`src/rtl/dff_bank_arbiter_if.sv`:
```
// Access bus between NREQ requesters and the shared-register arbiter.
// The master side drives requests and write data; the slave side returns the grant and the register contents.
interface dff_bank_arbiter_if #(
   parameter int unsigned NREQ  = 4,
   parameter int unsigned WIDTH = 8
);
   localparam int unsigned OW = (NREQ > 1) ? $clog2(NREQ) : 1;

   logic [NREQ-1:0]       req;
   logic [NREQ*WIDTH-1:0] wdata;
   logic [NREQ-1:0]       gnt;
   logic [WIDTH-1:0]      q;
   logic                  busy;
   logic [OW-1:0]         owner;

   modport master (output req, wdata, input gnt, q, busy, owner);
   modport slave  (input req, wdata, output gnt, q, busy, owner);
endinterface

```
`src/rtl/dff_bank_arbiter.sv`:
```
// Round-robin arbiter owning one shared WIDTH-bit register, loaded by the granted requester.
// Optional macro DFF_ARB_BTB_EN: hand the grant straight to the next requester on release (no idle cycle).
module dff_bank_arbiter #(
   parameter int unsigned NREQ     = 4,
   parameter int unsigned WIDTH    = 8,
   parameter int unsigned MAX_HOLD = 4
) (
   input  logic             clk,
   input  logic             reset,
   dff_bank_arbiter_if.slave bus
);
   localparam int unsigned OW = (NREQ > 1) ? $clog2(NREQ) : 1;
   localparam int unsigned HW = 4;

   typedef enum logic {IDLE, OWN} state_t;

   state_t           r_state;
   logic [NREQ-1:0]  r_gnt;
   logic [WIDTH-1:0] r_q;
   logic             r_busy;
   logic [OW-1:0]    r_owner;
   logic [OW-1:0]    r_last;
   logic [HW-1:0]    r_hold;

   logic [OW-1:0]    w_win;
   logic [WIDTH-1:0] w_wdata;
   logic             w_own_req;
   logic             w_last_write;
   logic             w_release;

   // First set bit of r, searching upward from last+1 and wrapping modulo NREQ.
   function automatic logic [OW-1:0] rr_pick(input logic [NREQ-1:0] r, input logic [OW-1:0] last);
      logic [OW-1:0] pick;
      int unsigned   idx;
      pick = '0;
      for (int unsigned k = NREQ; k >= 1; k--) begin
         idx = (32'(last) + k) % NREQ;
         if (r[OW'(idx)]) pick = OW'(idx);
      end
      return pick;
   endfunction

   function automatic logic [NREQ-1:0] onehot(input logic [OW-1:0] idx);
      logic [NREQ-1:0] v;
      v      = '0;
      v[idx] = 1'b1;
      return v;
   endfunction

   assign w_win = rr_pick(bus.req, r_last);

   // Owner's write data; r_gnt is zero outside OWN, so non-owner data never passes.
   always_comb begin
      w_wdata = '0;
      for (int i = 0; i < int'(NREQ); i++)
         if (r_gnt[i]) w_wdata = bus.wdata[i*WIDTH +: WIDTH];
   end

   assign w_own_req    = |(bus.req & r_gnt);
   assign w_last_write = w_own_req && (r_hold == HW'(MAX_HOLD - 1));
   assign w_release    = !w_own_req || w_last_write;

`ifdef DFF_ARB_BTB_EN
   logic [NREQ-1:0] w_others;
   logic [OW-1:0]   w_next;
   assign w_others = bus.req & ~r_gnt;
   assign w_next   = rr_pick(w_others, r_owner);
`endif

   always_ff @(posedge clk or negedge reset) begin
      if (!reset) begin
         r_state <= IDLE;
         r_gnt   <= '0;
         r_q     <= '0;
         r_busy  <= 1'b0;
         r_owner <= '0;
         r_last  <= OW'(NREQ - 1);
         r_hold  <= '0;
      end else begin
         case (r_state)
            IDLE: begin
               if (|bus.req) begin
                  r_gnt   <= onehot(w_win);
                  r_owner <= w_win;
                  r_last  <= w_win;
                  r_hold  <= '0;
                  r_busy  <= 1'b1;
                  r_state <= OWN;
               end
            end
            OWN: begin
               if (w_own_req) begin
                  r_q    <= w_wdata;
                  r_hold <= r_hold + HW'(1);
               end
               if (w_release) begin
`ifdef DFF_ARB_BTB_EN
                  if (|w_others) begin
                     r_gnt   <= onehot(w_next);
                     r_owner <= w_next;
                     r_last  <= w_next;
                     r_hold  <= '0;
                  end else begin
                     r_gnt   <= '0;
                     r_owner <= '0;
                     r_busy  <= 1'b0;
                     r_state <= IDLE;
                  end
`else
                  r_gnt   <= '0;
                  r_owner <= '0;
                  r_busy  <= 1'b0;
                  r_state <= IDLE;
`endif
               end
            end
            default: r_state <= IDLE;
         endcase
      end
   end

   assign bus.gnt   = r_gnt;
   assign bus.q     = r_q;
   assign bus.busy  = r_busy;
   assign bus.owner = r_owner;
endmodule

```
`src/flat_wrapper.sv`:
```
// flat-port wrapper written by rule: the top's interface ports become plain ports
module dff_bank_arbiter_flat 
#(
   parameter int unsigned NREQ     = 4,
   parameter int unsigned WIDTH    = 8,
   parameter int unsigned MAX_HOLD = 4
)
  (clk, reset, bus_req, bus_wdata, bus_gnt, bus_q, bus_busy, bus_owner);
  dff_bank_arbiter_if #(.NREQ(NREQ), .WIDTH(WIDTH)) bus_i ();
  input  logic clk;
  input  logic reset;
  input wire logic [$bits(bus_i.req)-1:0] bus_req;
  input wire logic [$bits(bus_i.wdata)-1:0] bus_wdata;
  output wire logic [$bits(bus_i.gnt)-1:0] bus_gnt;
  output wire logic [$bits(bus_i.q)-1:0] bus_q;
  output wire logic [$bits(bus_i.busy)-1:0] bus_busy;
  output wire logic [$bits(bus_i.owner)-1:0] bus_owner;
  assign bus_i.req = bus_req;
  assign bus_i.wdata = bus_wdata;
  assign bus_gnt = bus_i.gnt;
  assign bus_q = bus_i.q;
  assign bus_busy = bus_i.busy;
  assign bus_owner = bus_i.owner;
  dff_bank_arbiter #(.NREQ(NREQ), .WIDTH(WIDTH), .MAX_HOLD(MAX_HOLD)) u_core (.clk(clk), .reset(reset), .bus(bus_i));
endmodule
```
`config.mk`:
```
export PLATFORM = asap7
export DESIGN_NAME = dff_bank_arbiter_flat
export DESIGN_NICKNAME = d
export VERILOG_FILES = /design/src/rtl/dff_bank_arbiter_if.sv /design/src/rtl/dff_bank_arbiter.sv /design/src/flat_wrapper.sv
export SDC_FILE = /design/constraint.sdc
export NUM_CORES = 1
export LEC_CHECK = 0
export BUFFER_PORTS_ARGS = -buffer_cell BUFx2_ASAP7_75t_R
export CAP_MARGIN = 15
export CORE_ASPECT_RATIO = 0.7
export CORE_MARGIN = 1
export CORE_UTILIZATION = 30
export CORNER = BC
export CTS_BUF_LIST = BUFx16f_ASAP7_75t_R
export CTS_CLUSTER_DIAMETER = 5
export DETAILED_ROUTE_END_ITERATION = 8
export PLACE_DENSITY_LB_ADDON = 0.12
export SLEW_MARGIN = 10
export SYNTH_ARGS = -nofsm -noshare
export SYNTH_HDL_FRONTEND = slang
export SYNTH_SLANG_ARGS = --single-unit
```
`constraint.sdc`:
```
# times in ps, capacitances in fF
create_clock -name clk -period 355 [get_ports clk]
set_input_delay 53.25 -clock clk [delete_from_list [all_inputs] [get_ports clk]]
set_output_delay 53.25 -clock clk [all_outputs]
set_load 3 [all_outputs]
```
Yosys cells after proc, flatten, opt, wreduce, memory -nomap -nowiden
Cells that the tools add are included.
{"block": "word_totals", "ff_bits": 22, "input_bits": 38, "output_inout_bits": 15, "elab_cells": 67}
{"block": "op_classes", "add_sub_neg": 5, "order_cmp": 6, "n_eq_ne": 4, "muxes": 33, "n_bitwise": 2, "reduce_logical": 10}
{"cell": "$mux W8", "count": 4}
{"cell": "$mux W4", "count": 4}
{"cell": "$pmux W4 S2", "count": 2}
{"cell": "$lt A2 B3 Y1 const B", "count": 5}
{"cell": "$mux W2", "count": 6}
{"cell": "$mux W1", "count": 9}
{"cell": "$bmux W1 S2", "count": 4}
{"cell": "$reduce_and A2 Y1", "count": 4}
{"cell": "$reduce_or A4 Y1", "count": 2}
{"cell": "$add A2 B1 Y2 const B", "count": 2}
{"cell": "$add A2 B2 Y2 const B", "count": 2}
{"cell": "$add A4 B1 Y4 const B", "count": 1}
{"cell": "$and A4 B4 Y4", "count": 1}
{"cell": "$eq A4 B2 Y1 const B", "count": 1}
{"cell": "$ne A2 B2 Y1 const B", "count": 2}
{"cell": "$pmux W1 S2", "count": 2}
{"cell": "$pmux W2 S2", "count": 1}
{"cell": "$demux W1 S2", "count": 1}
{"cell": "$ge A2 B1 Y1 const B", "count": 1}
{"cell": "$logic_and A1 B1 Y1", "count": 2}
{"cell": "$ne A2 B1 Y1 const B", "count": 1}
{"cell": "$logic_not A1 Y1", "count": 1}
{"cell": "$logic_or A1 B1 Y1", "count": 1}
{"cell": "$not A1 Y1", "count": 1}

Depth between registers and ports, before layout
Gate-level depths: netlist (run 1).
{"block": "depth", "ltp_word": 13, "depth_mapped": 7, "ltp_nobuf": 5}

Worst setup path after synthesis (run 1)
Ideal clock, no wire load.
{"block": "synth_timing", "path_kind": "register to register", "from": "register u_core.r_gnt[1] (netlist: u_core.bus.gnt[1])", "to": "register u_core.r_hold[3]", "setup_ps": 14.7, "t_arrival_ps": 163.8, "required_time_ps": 340.3, "slack_ps": 176.4, "stages_incl_launch_ff": 7, "n_path_buf": 1, "synth_period_minus_slack_ps": 178.6, "path_cell_list": "DFFASRHQNx1 > INVx4 > AO22x1 > OAI21x1 > BUFx6f > OA21x2 > OA21x2"}
{"block": "synth_via", "elab_chain_len": 4}
{"item": "start: declaration", "line_no": "dff_bank_arbiter.sv:18", "source": "logic [NREQ-1:0] r_gnt;"}
{"item": "start signal: assignment", "line_no": "dff_bank_arbiter.sv:83", "source": "r_gnt <= onehot(w_win);"}
{"item": "$and A4 B4 Y4", "line_no": "dff_bank_arbiter.sv:59", "source": "assign w_own_req = |(bus.req & r_gnt);"}
{"item": "$reduce_or A4 Y1", "line_no": "dff_bank_arbiter.sv:59"}
{"item": "$ne A2 B2 Y1 (no line)"}
{"item": "$reduce_and A2 Y1 (no line)"}
{"item": "end signal: assignment", "line_no": "dff_bank_arbiter.sv:94", "source": "r_hold <= r_hold + HW'(1);"}
{"item": "end: declaration", "line_no": "dff_bank_arbiter.sv:23", "source": "logic [HW-1:0] r_hold;"}
No other way between the ends.
A chain may end at the register's enable or synchronous reset.

Worst setup path after layout (run 1)
{"block": "layout_timing", "from": "register u_core.r_gnt[2] (netlist: u_core.bus.gnt[2])", "to": "register u_core.r_q[3] (netlist: u_core.bus.q[3])"}
{"block": "layout_via", "elab_chain_len": 3, "word_cells_on_any_way": 5, "classes_between": "mux: 2; bitwise: 1; reduce/logical: 2"}
{"item": "$and A4 B4 Y4", "line_no": "dff_bank_arbiter.sv:59"}
{"item": "$reduce_or A4 Y1", "line_no": "dff_bank_arbiter.sv:59"}
{"item": "$reduce_and A2 Y1 (no line)"}
{"item": "end signal: assignment", "line_no": "dff_bank_arbiter.sv:93", "source": "r_q <= w_wdata;"}
{"item": "end: declaration", "line_no": "dff_bank_arbiter.sv:19", "source": "logic [WIDTH-1:0] r_q;"}
Parallel ways exist; a longest one is shown, timed or not.

==> results_dict.tcl, run 1 <==
set metrics [dict create \
    cp.arrival_ps 260 \
    routedWlPerCell_microns 2.00 \
    skew_ps 1.27 \
    drcViolationCount 0 \
    design_area_sq_um 25.7 \
    rsz0062_at_grt "false" \
    cp.required_ps 379 \
    drt_wl_total_microns 499 \
    clkPwrFrac_pct 18.3 \
    synth_area_leaders "DFFASRHQNx1, AO221x1, OA21x2" \
    layout-drive-gt1-share_pct 44.3 \
    finalCriticalPeriod_ps 236 \
    overflow 0 \
    postCtsHoldBufs 0 \
    synthArstFlopShare_pct 100 \
    path_class "flip-flop to flip-flop" \
    status "finished, final reports clean" \
    worst_slack_ps 119 \
    cts_tree "done" \
    grt_usage_pct 6.15 \
    maxSlewViolCount 0 \
    drtPass1Iterations 4 \
    internal_power_w 0.000383 \
    synth_ff_type "DFFASRHQNx1" \
    grt_pass1_vias 1483 \
    routed.top_layer "M5" \
    die_area_sq_um 100 \
    yosysWarnings 1 \
    critPathMaxFanout 19 \
    ys_seq_area_share_pct 43.5 \
    ys_seq_elements 22 \
    finalSetupTns_ps 0 \
    grt_pass1_wl_microns 774 \
    hold_viol 0 \
    power_frac_seq_pct 29.6 \
    h-tree-depth 1 \
    cap_viol_max_count 0 \
    rows 24 \
    synthCells 129 \
    die_height_microns 8.69 \
    clk_pin_slew_ps 9 \
    yosysTopAreaCellShare_pct 43.5 \
    finalSetupViolCount 0 \
    ioPinCount 53 \
    route.m4.wl_microns 51 \
    avgSynthCellArea_sq_um 0.149 \
    post-dp-hpwl_microns 408 \
    postPlaceCellArea_sq_um 24.7 \
    pwr_density_cell_nw_per_um2 24200 \
    synth_cell_types 26 \
    grt_max_degree 23 \
    diodes 0 \
    clockRootBuffer "BUFx16f" \
    cts_resized 0 \
    leakage_nw 11.4 \
    antenna_left 0 \
    portBuffers 52 \
    postCtsSetupRepairBufs 0 \
    post_drt_via_cell_ratio 6.60 \
    syn_to_final_growth_pct 34.1 \
    min_period_over_period_pct 66.4 \
    net-switching-power_w 0.000240 \
    nNetsFinal 240 \
    wl_m3_microns 214 \
    clkLatencyLatePin_ps 29 \
    swShare_pct 38.5 \
    core-area_sq_um 61.6 \
    route.vias.total 1643 \
    critPathLaunchType "flip-flop" \
    drt_iter0_drc 68 \
    gp_congestion 0.589 \
    tightest_slew_ps 100 \
    fmax_ghz 4.24 \
    pwr-share-comb_pct 52.1 \
    clockBufferDepth 2 \
    hp-class "primary input to async pin" \
    vdd_ir_drop_max_mv 6.17 \
    slew_headroom_pct 68.7 \
    die_w_microns 11.6 \
    initial_core_util_pct 31.1 \
    pre_cts_ws_ps 122 \
    endpoint_kind "flip-flop" \
    yosysTopAreaCell "DFFASRHQNx1" \
    clock_sinks 22 \
    cts-buffers-inserted 3 \
    syn-cell-area_sq_um 19.2 \
    drt-m2-wl_microns 201 \
    total_power_w 0.000624 \
]
==> layout by cell type (no fill, tap or decap) <==
cell type,synthesis,final
TIEHIx1,1,22
AO21x1,3,3
AO221x1,17,17
OR2x2,1,1
AO22x2,2,2
AOI221x1,2,2
OR3x1,3,3
OA211x2,3,3
NOR3x1,1,1
OR4x1,1,1
NAND2x1,3,3
AND2x2,2,2
OAI21x1,7,7
OAI22x1,2,2
INVx1,21,21
OA21x2,19,19
INVx2,3,4
AO21x2,1,1
BUFx16f,0,3
AND3x1,3,3
INVx4,1,1
DFFASRHQNx1,22,22
OA22x2,1,1
BUFx2,2,52
AND4x1,1,1
AO22x1,4,4
==> kinds of logic (layout without fill, tap and decap cells) <==
kind of cell,count (synthesis),count (layout),share of synthesized area [%]
AO/OA/AOI/OAI,61,61,39.7
buffers and inverters,30,81,9.20
flip-flops,22,22,43.5
AND/OR/NAND/NOR,15,15,7.38
other,1,22,0.228
==> per-layer routing <==
| layer | GRT usage (%) | up-vias |
|---|---|---|
| M4 | 2.69 | 41 |
| M2 | 14.2 | 881 |
| M5 | 2.38 | 0 |
| M6 | 0 | 0 |
| M3 | 11.0 | 122 |
| M7 | 0 | - |
| M1 | - | 599 |
==> power groups by stage <==
stage	clock, W	combinational, W	sequential (W)
6_report	0.000114	0.000325	0.000185
4_1_cts	0.000115	0.000328	0.000185
5_1_grt	0.000118	0.000341	0.000188
3_5_place_dp	0	0.000327	0.000186
2_1_floorplan	0	0.000277	0.000175
3_3_place_gp	0	0.000325	0.000185
==> stage by stage <==
stage	cells	util [%]	hold slack (ps)
6_report	249	41.8	34.0
5_1_grt	249	41.8	35.4
4_1_cts	249	41.8	35.2
3_5_place_dp	245	40.1	38.4
3_3_place_gp	245	40.1	38.3
2_1_floorplan	150	-	27.5
==> flip-flops by register name, indices dropped and copies added (netlist names) <==
| signal | count |
|---|---|
| u_core.r_hold | 4 |
| u_core.r_last | 2 |
| u_core.bus.owner | 2 |
| u_core.bus.busy | 1 |
| u_core.bus.gnt | 4 |
| u_core.bus.q | 8 |
| u_core.r_state | 1 |
==> final cells by class <==
class	instances	area (sq um)
Clock buffer	3	0.962
Clock inverter	1	0.0583
Fill cell	327	35.9
Inverter	25	1.18
Multi-Input combinational cell	76	9.03
Sequential cell	22	8.34
Tap cell	48	1.40
Tie cell	22	0.962
Timing Repair Buffer	52	3.79
==> critical path, stage by stage, from the launching register on <==
cell         delay (ps)
DFFASRHQNx1          61
INVx2                23
AO22x1               27
OAI21x1              47
INVx1                42
OA21x2               28
==> final timing paths <==
| path | cells after the start | endpoint | slack [ps] | startpoint |
|---|---|---|---|---|
| max in group asynchronous | 1 | u_core.r_last[1]$_DFFE_PN1P_ | 288 | reset |
| worst max-delay path | 5 | u_core.bus.q[3]$_DFFE_PN0P_ | 119 | u_core.bus.gnt[2]$_DFFE_PN0P_ |
| worst min-delay path | 1 | u_core.bus.owner[1]$_DFFE_PN0P_ | 34 | reset |
| worst max register to register | 5 | u_core.bus.q[3]$_DFFE_PN0P_ | 119 | u_core.bus.gnt[2]$_DFFE_PN0P_ |
| min in group clk | 1 | u_core.bus.busy$_DFFE_PN0P_ | 39 | u_core.bus.busy$_DFFE_PN0P_ |
| worst min register to register | 1 | u_core.bus.busy$_DFFE_PN0P_ | 39 | u_core.bus.busy$_DFFE_PN0P_ |
==> cells in the mapped netlist (2+ instances only) <==
cell,instances
AO22x2,2
INVx2,3
OAI21x1,7
NAND2x1,3
AO22x1,4
AND3x1,3
OAI22x1,2
DFFASRHQNx1,22
AO21x1,3
OR3x1,3
OA211x2,3
BUFx6f,3
AO221x1,17
OA21x2,19
INVx1,21
AND2x2,2
BUFx2,2
AOI221x1,2
No activity file was read; power rests on OpenSTA's default activity.
==> inputs of run 2 (changes only) <==
==> constraint.sdc (replaced) <==
# times in ps, capacitances in fF
create_clock -name clk -period 190 [get_ports clk]
set_input_delay 28.5 -clock clk [delete_from_list [all_inputs] [get_ports clk]]
set_output_delay 28.5 -clock clk [all_outputs]
set_load 3 [all_outputs]
==> results_dict.tcl, run 2 (same netlist as run 1, synthesis figures left out) <==
set metrics [dict create \
    clkLatencyLatePin_ps 29 \
    portBuffers 52 \
    die_w_microns 11.6 \
    slew_headroom_pct 76.0 \
    reg2reg_setup_slack_ps 9 \
    min_period_over_period_pct 95.4 \
    vdd_ir_drop_max_mv 10.1 \
    syn_to_final_growth_pct 37.5 \
    timing.rr.start "u_core.bus.gnt[1]$_DFFE_PN0P_" \
    crit_path_cell_trace "INVx4 > AO22x1 > OAI21x1 > BUFx3 > INVx1 > OA21x2" \
    cp.arrival_ps 196 \
    skew_ps 1.55 \
    maxSlewViolCount 0 \
    grt_max_degree 23 \
    clockRootBuffer "BUFx16f" \
    post-dp-hpwl_microns 388 \
    pwr_density_cell_nw_per_um2 45400 \
    antenna_left 0 \
    clock_sinks 22 \
    diodes 0 \
    cts_resized 0 \
    path_class "flip-flop to flip-flop" \
    critPathMaxFanout 10 \
    slowest_delay_ps 54 \
    post_drt_via_cell_ratio 6.36 \
    finalSetupTns_ps 0 \
    overflow 0 \
    initial_core_util_pct 31.1 \
    pre_cts_ws_ps 9.55 \
    die_height_microns 8.69 \
    cap_viol_max_count 0 \
    cts-buffers-inserted 3 \
    cp_slowest_cell "DFFASRHQNx1" \
    cts_tree "done" \
    finalSetupViolCount 0 \
    largest_reg_flops 8 \
    clockBufferDepth 2 \
    critPathLaunchType "flip-flop" \
    h-tree-depth 1 \
    fmax_ghz 5.52 \
    ioPinCount 53 \
    postCtsHoldBufs 0 \
    cp-startpoint "u_core.bus.gnt[1]$_DFFE_PN0P_" \
    rsz0062_at_grt "false" \
    cp.required_ps 205 \
    gp_congestion 0.538 \
    clk_pin_slew_ps 8 \
    final_cell_mix "BUFx2, DFFASRHQNx1, TIEHIx1" \
    r2r-end "u_core.bus.q[6]$_DFFE_PN0P_" \
    drtPass1Iterations 3 \
    drcViolationCount 0 \
    status "finished, final reports clean" \
    grt_pass1_vias 1624 \
    hp-class "primary input to async pin" \
    routedWlPerCell_microns 1.88 \
    worst_slack_ps 8.76 \
    drt_wl_total_microns 480 \
    hold_viol 0 \
    drt_iter0_drc 78 \
    leakage_nw 12.1 \
    postCtsSetupRepairBufs 0 \
    grt_pass1_wl_microns 757 \
    layout-drive-gt1-share_pct 46.2 \
    r2r_cells 6 \
    rows 24 \
    endpoint "u_core.bus.q[6]$_DFFE_PN0P_" \
    grt_usage_pct 5.99 \
    tightest_slew_ps 76.9 \
    route.vias.total 1628 \
    die_area_sq_um 100 \
    mostFrequentLayoutCell "BUFx2" \
    nNetsFinal 248 \
    finalCriticalPeriod_ps 181 \
    core-area_sq_um 61.6 \
    endpoint_kind "flip-flop" \
]
-- run 2: cell count changes in the layout (fill, tap and decap cells not counted), sizes merged --
cell	before	now
BUF	55	63
INV	26	25
-- run 2: area by class of cell --
type                            instances  area [sq um]
Tie cell                               22         0.962
Multi-Input combinational cell         76          9.03
Fill cell                             329          35.2
Inverter                               25          1.18
Timing Repair Buffer                   60          4.49
Tap cell                               48          1.40
Clock buffer                            3         0.962
Sequential cell                        22          8.34
-- run 2: through the flow --
step	cell area, sq um	hold slack, ps	power [W]	util, %	cells
final	26.4	9.97	0.00120	42.8	256
after CTS	26.4	11.0	0.00121	42.8	256
after detailed placement	25.4	39.0	0.000995	41.2	253
after global routing	26.4	11.4	0.00124	42.8	256
after global placement	25.4	38.2	0.000990	41.2	253
after floorplan	20.1	2.71	0.000846	-	150
-- run 2: report_power, final --
part	leakage [nW]	switching, W	internal, W	total (W)
logic	8.67	0.000335	0.000326	0.000661
clock network	0.978	0.0000635	0.000144	0.000208
registers	2.48	0.0000518	0.000276	0.000328
total	12.1	0.000450	0.000746	0.00120
-- run 2: worst max-delay path, delay by kind of cell, from the launching register on --
family	cells	cell delay (ps)
buf+inv	3	59
flops	1	54
compound gates	3	53
-- run 2: worst min-delay path by stage --
| stage | startpoint | endpoint | slack [ps] | cells past startpoint |
|---|---|---|---|---|
| global placement | u_core.bus.busy$_DFFE_PN0P_ | u_core.bus.busy$_DFFE_PN0P_ | 38 | 1 |
| global route | reset | u_core.bus.q[4]$_DFFE_PN0P_ | 11 | 1 |
| finish | reset | u_core.bus.owner[1]$_DFFE_PN0P_ | 10 | 1 |
| detailed placement | u_core.bus.busy$_DFFE_PN0P_ | u_core.bus.busy$_DFFE_PN0P_ | 39 | 1 |
| CTS | reset | u_core.bus.owner[1]$_DFFE_PN0P_ | 11 | 1 |
| floorplan | reset | u_core.r_last[0]$_DFFE_PN1P_ | 3 | 0 |
-- run 2: per-layer routing --
layer | wire length (microns) | track usage [%]
M2 | 189 | 13.0
M3 | 214 | 10.9
M4 | 36 | 2.53
M5 | 40 | 3.13
M6 | 0 | 0
M7 | 0 | 0
==> inputs of run 3 (changes only) <==
--- a/config.mk
+++ b/config.mk
@@ -5,6 +5,7 @@
 export SDC_FILE = /design/constraint.sdc
 export NUM_CORES = 1
 export LEC_CHECK = 0
+export ABC_AREA = 1
 export BUFFER_PORTS_ARGS = -buffer_cell BUFx2_ASAP7_75t_R
 export CAP_MARGIN = 15
 export CORE_ASPECT_RATIO = 0.7
@@ -14,8 +15,9 @@
 export CTS_BUF_LIST = BUFx16f_ASAP7_75t_R
 export CTS_CLUSTER_DIAMETER = 5
 export DETAILED_ROUTE_END_ITERATION = 8
-export PLACE_DENSITY_LB_ADDON = 0.12
+export PLACE_DENSITY = 0.59
 export SLEW_MARGIN = 10
 export SYNTH_ARGS = -nofsm -noshare
 export SYNTH_HDL_FRONTEND = slang
 export SYNTH_SLANG_ARGS = --single-unit
+export TNS_END_PERCENT = 30
==> results_dict.tcl, run 3 <==
set metrics [dict create \
    skew_ps 1.83 \
    routedWlPerCell_microns 1.63 \
    ioPinCount 53 \
    clock_sinks 22 \
    multiInputGateArea_sq_um 12.8 \
    grt_pass1_vias 1820 \
    drt-m2-wl_microns 225 \
    die_w_microns 12.5 \
    drcViolationCount 0 \
    cts_resized 0 \
    slew_headroom_pct 76.4 \
    worst_slack_ps 0.272 \
    cp_top_family "simple AND/OR/NAND/NOR gates" \
    tightest_slew_ps 75.4 \
    critPathLaunchType "flip-flop" \
    initial_core_util_pct 30.5 \
    clockBufferDepth 2 \
    layout-drive-gt1-share_pct 40.6 \
    synth_ff_type "DFFASRHQNx1" \
    critPathMostFrequentCell "NOR2x1" \
    fmax_ghz 5.27 \
    ys_seq_elements 22 \
    postCtsHoldBufs 0 \
    syn_to_final_growth_pct 34.1 \
    endpoint_kind "flip-flop" \
    synthArstFlopShare_pct 100 \
    synthCells 181 \
    grt_usage_pct 5.74 \
    drtPass1Iterations 3 \
    path_class "flip-flop to flip-flop" \
    cp.required_ps 204 \
    seqCellArea_sq_um 8.34 \
    cp_num_buf_inv 2 \
    critPathMaxFanout 9 \
    rsz0062_at_grt "true" \
    die_height_microns 9.38 \
    finalCriticalPeriod_ps 190 \
    synthTopCellsByCount "INVx1, NAND2x1, DFFASRHQNx1, OAI21x1, NOR2x1" \
    rows 27 \
    cp_slowest_cell "DFFASRHQNx1" \
    post-dp-hpwl_microns 423 \
    overflow 0 \
    pwr_density_cell_nw_per_um2 48200 \
    diodes 0 \
    cts-buffers-inserted 3 \
    final_cell_mix "BUFx2, INVx1, NAND2x1" \
    mostFrequentLayoutCell "BUFx2" \
    synth_area_leaders "DFFASRHQNx1, NAND2x1, OAI21x1" \
    core-area_sq_um 76.4 \
    hold_viol 0 \
    antenna_left 0 \
    grt_max_degree 23 \
    slowest_delay_ps 41 \
    pre_cts_ws_ps -0.389 \
    finalSetupViolCount 0 \
    postLayoutCoreUtil_pct 41.0 \
    ys_seq_area_share_pct 35.8 \
    avgSynthCellArea_sq_um 0.129 \
    cp.arrival_ps 204 \
    yosysTopAreaCell "DFFASRHQNx1" \
    h-tree-depth 1 \
    clkLatencyLatePin_ps 29 \
    fillers 417 \
    wl_m3_microns 211 \
    syn-cell-area_sq_um 23.3 \
    holdWs_ps 10.3 \
    timing.rr.start "u_core.r_last[0]$_DFFE_PN1P_" \
    die_area_sq_um 118 \
    cts_tree "done" \
    status "finished, final reports clean" \
    crit_path_cell_trace "BUFx6f > INVx4 > NAND2x1 > NAND2x1 > NOR2x1 > NOR2x1 > NOR2x1 > NOR2x1 > OAI21x1 > OAI21x1" \
    largest_reg_flops 8 \
    clk_pin_slew_ps 9 \
    drt_iter0_drc 49 \
    clockRootBuffer "BUFx16f" \
    grt_pass1_wl_microns 851 \
    yosysMostFrequentCell "INVx1" \
    vdd_ir_drop_max_mv 10.7 \
    drt_wl_total_microns 522 \
    post_drt_via_cell_ratio 5.94 \
    portBuffers 52 \
    gp_congestion 0.523 \
    cp-startpoint "u_core.r_last[0]$_DFFE_PN1P_" \
    leakage_nw 16.1 \
    hp-class "primary input to async pin" \
    route.vias.total 1902 \
    route.m4.wl_microns 56 \
    nNetsFinal 305 \
    maxSlewViolCount 0 \
    yosysTopAreaCellShare_pct 35.8 \
    finalSetupTns_ps 0 \
    cap_viol_max_count 0 \
    min_period_over_period_pct 99.9 \
    yosysWarnings 1 \
    synth_cell_types 24 \
]
run 3: what timing repair did:
item | 4_1_cts | 5_1_grt
hold endpoints to repair | 0 | 0
pin swaps | 1 | 3
setup buffers | 2 | 0
cloned | 0 | 0
endpoints found under the setup margin | 4 | 8
run 3: layout make-up:
class,instances,area share [%]
clock buffers,3,3.08
well taps,54,5.03
multi-input cells,121,40.9
flip-flops and latches,22,26.7
clock inverters,1,0.186
tie cells,22,3.08
inverters,30,4.52
repair buffers,67,16.5
run 3: power breakdown:
group          switching, W  total, W  internal (W)
Combinational      0.000552  0.000980      0.000428
Clock             0.0000670  0.000213      0.000146
Sequential        0.0000412  0.000316      0.000275
run 3: path summary, 6_finish.rpt:
path | end | slack [ps] | cells past startpoint
worst max-delay path | u_core.bus.gnt[1]$_DFFE_PN0P_ | 0.3 | 10
worst min-delay path | u_core.bus.busy$_DFFE_PN0P_ | 10 | 1
worst max register to register | u_core.bus.gnt[1]$_DFFE_PN0P_ | 0.3 | 10
worst min register to register | u_core.bus.owner[0]$_DFFE_PN0P_ | 39 | 1
max in group asynchronous | u_core.r_last[0]$_DFFE_PN1P_ | 145 | 1
min in group clk | u_core.bus.q[5]$_DFFE_PN0P_ | 28 | 3
run 3: cell families after synthesis:
group                  count (synthesis)  synth area share, %
flip-flops                            22                 35.8
XOR/XNOR                               1                0.750
buffers and inverters                 37                 9.13
AO/OA/AOI/OAI                         64                 32.1
other                                  1                0.188
AND/OR/NAND/NOR                       56                 22.1
run 3: stage by stage:
step / instance area [sq um] / cells / total power, W
floorplan: 24.2 / 202 / 0.00110
global placement: 30.1 / 314 / 0.00129
detailed placement: 30.1 / 314 / 0.00129
CTS: 31.3 / 320 / 0.00152
global route: 31.3 / 320 / 0.00157
finish: 31.3 / 320 / 0.00151
run 3: per-layer routing:
metal | share of wire, % | GRT usage, % | up-vias
M1 | - | - | 746
M2 | 43 | 14.2 | 1010
M3 | 40 | 9.67 | 113
M4 | 11 | 2.73 | 33
M5 | 5.6 | 1.69 | 0
M6 | 0 | 0 | 0
M7 | 0 | 0 | -
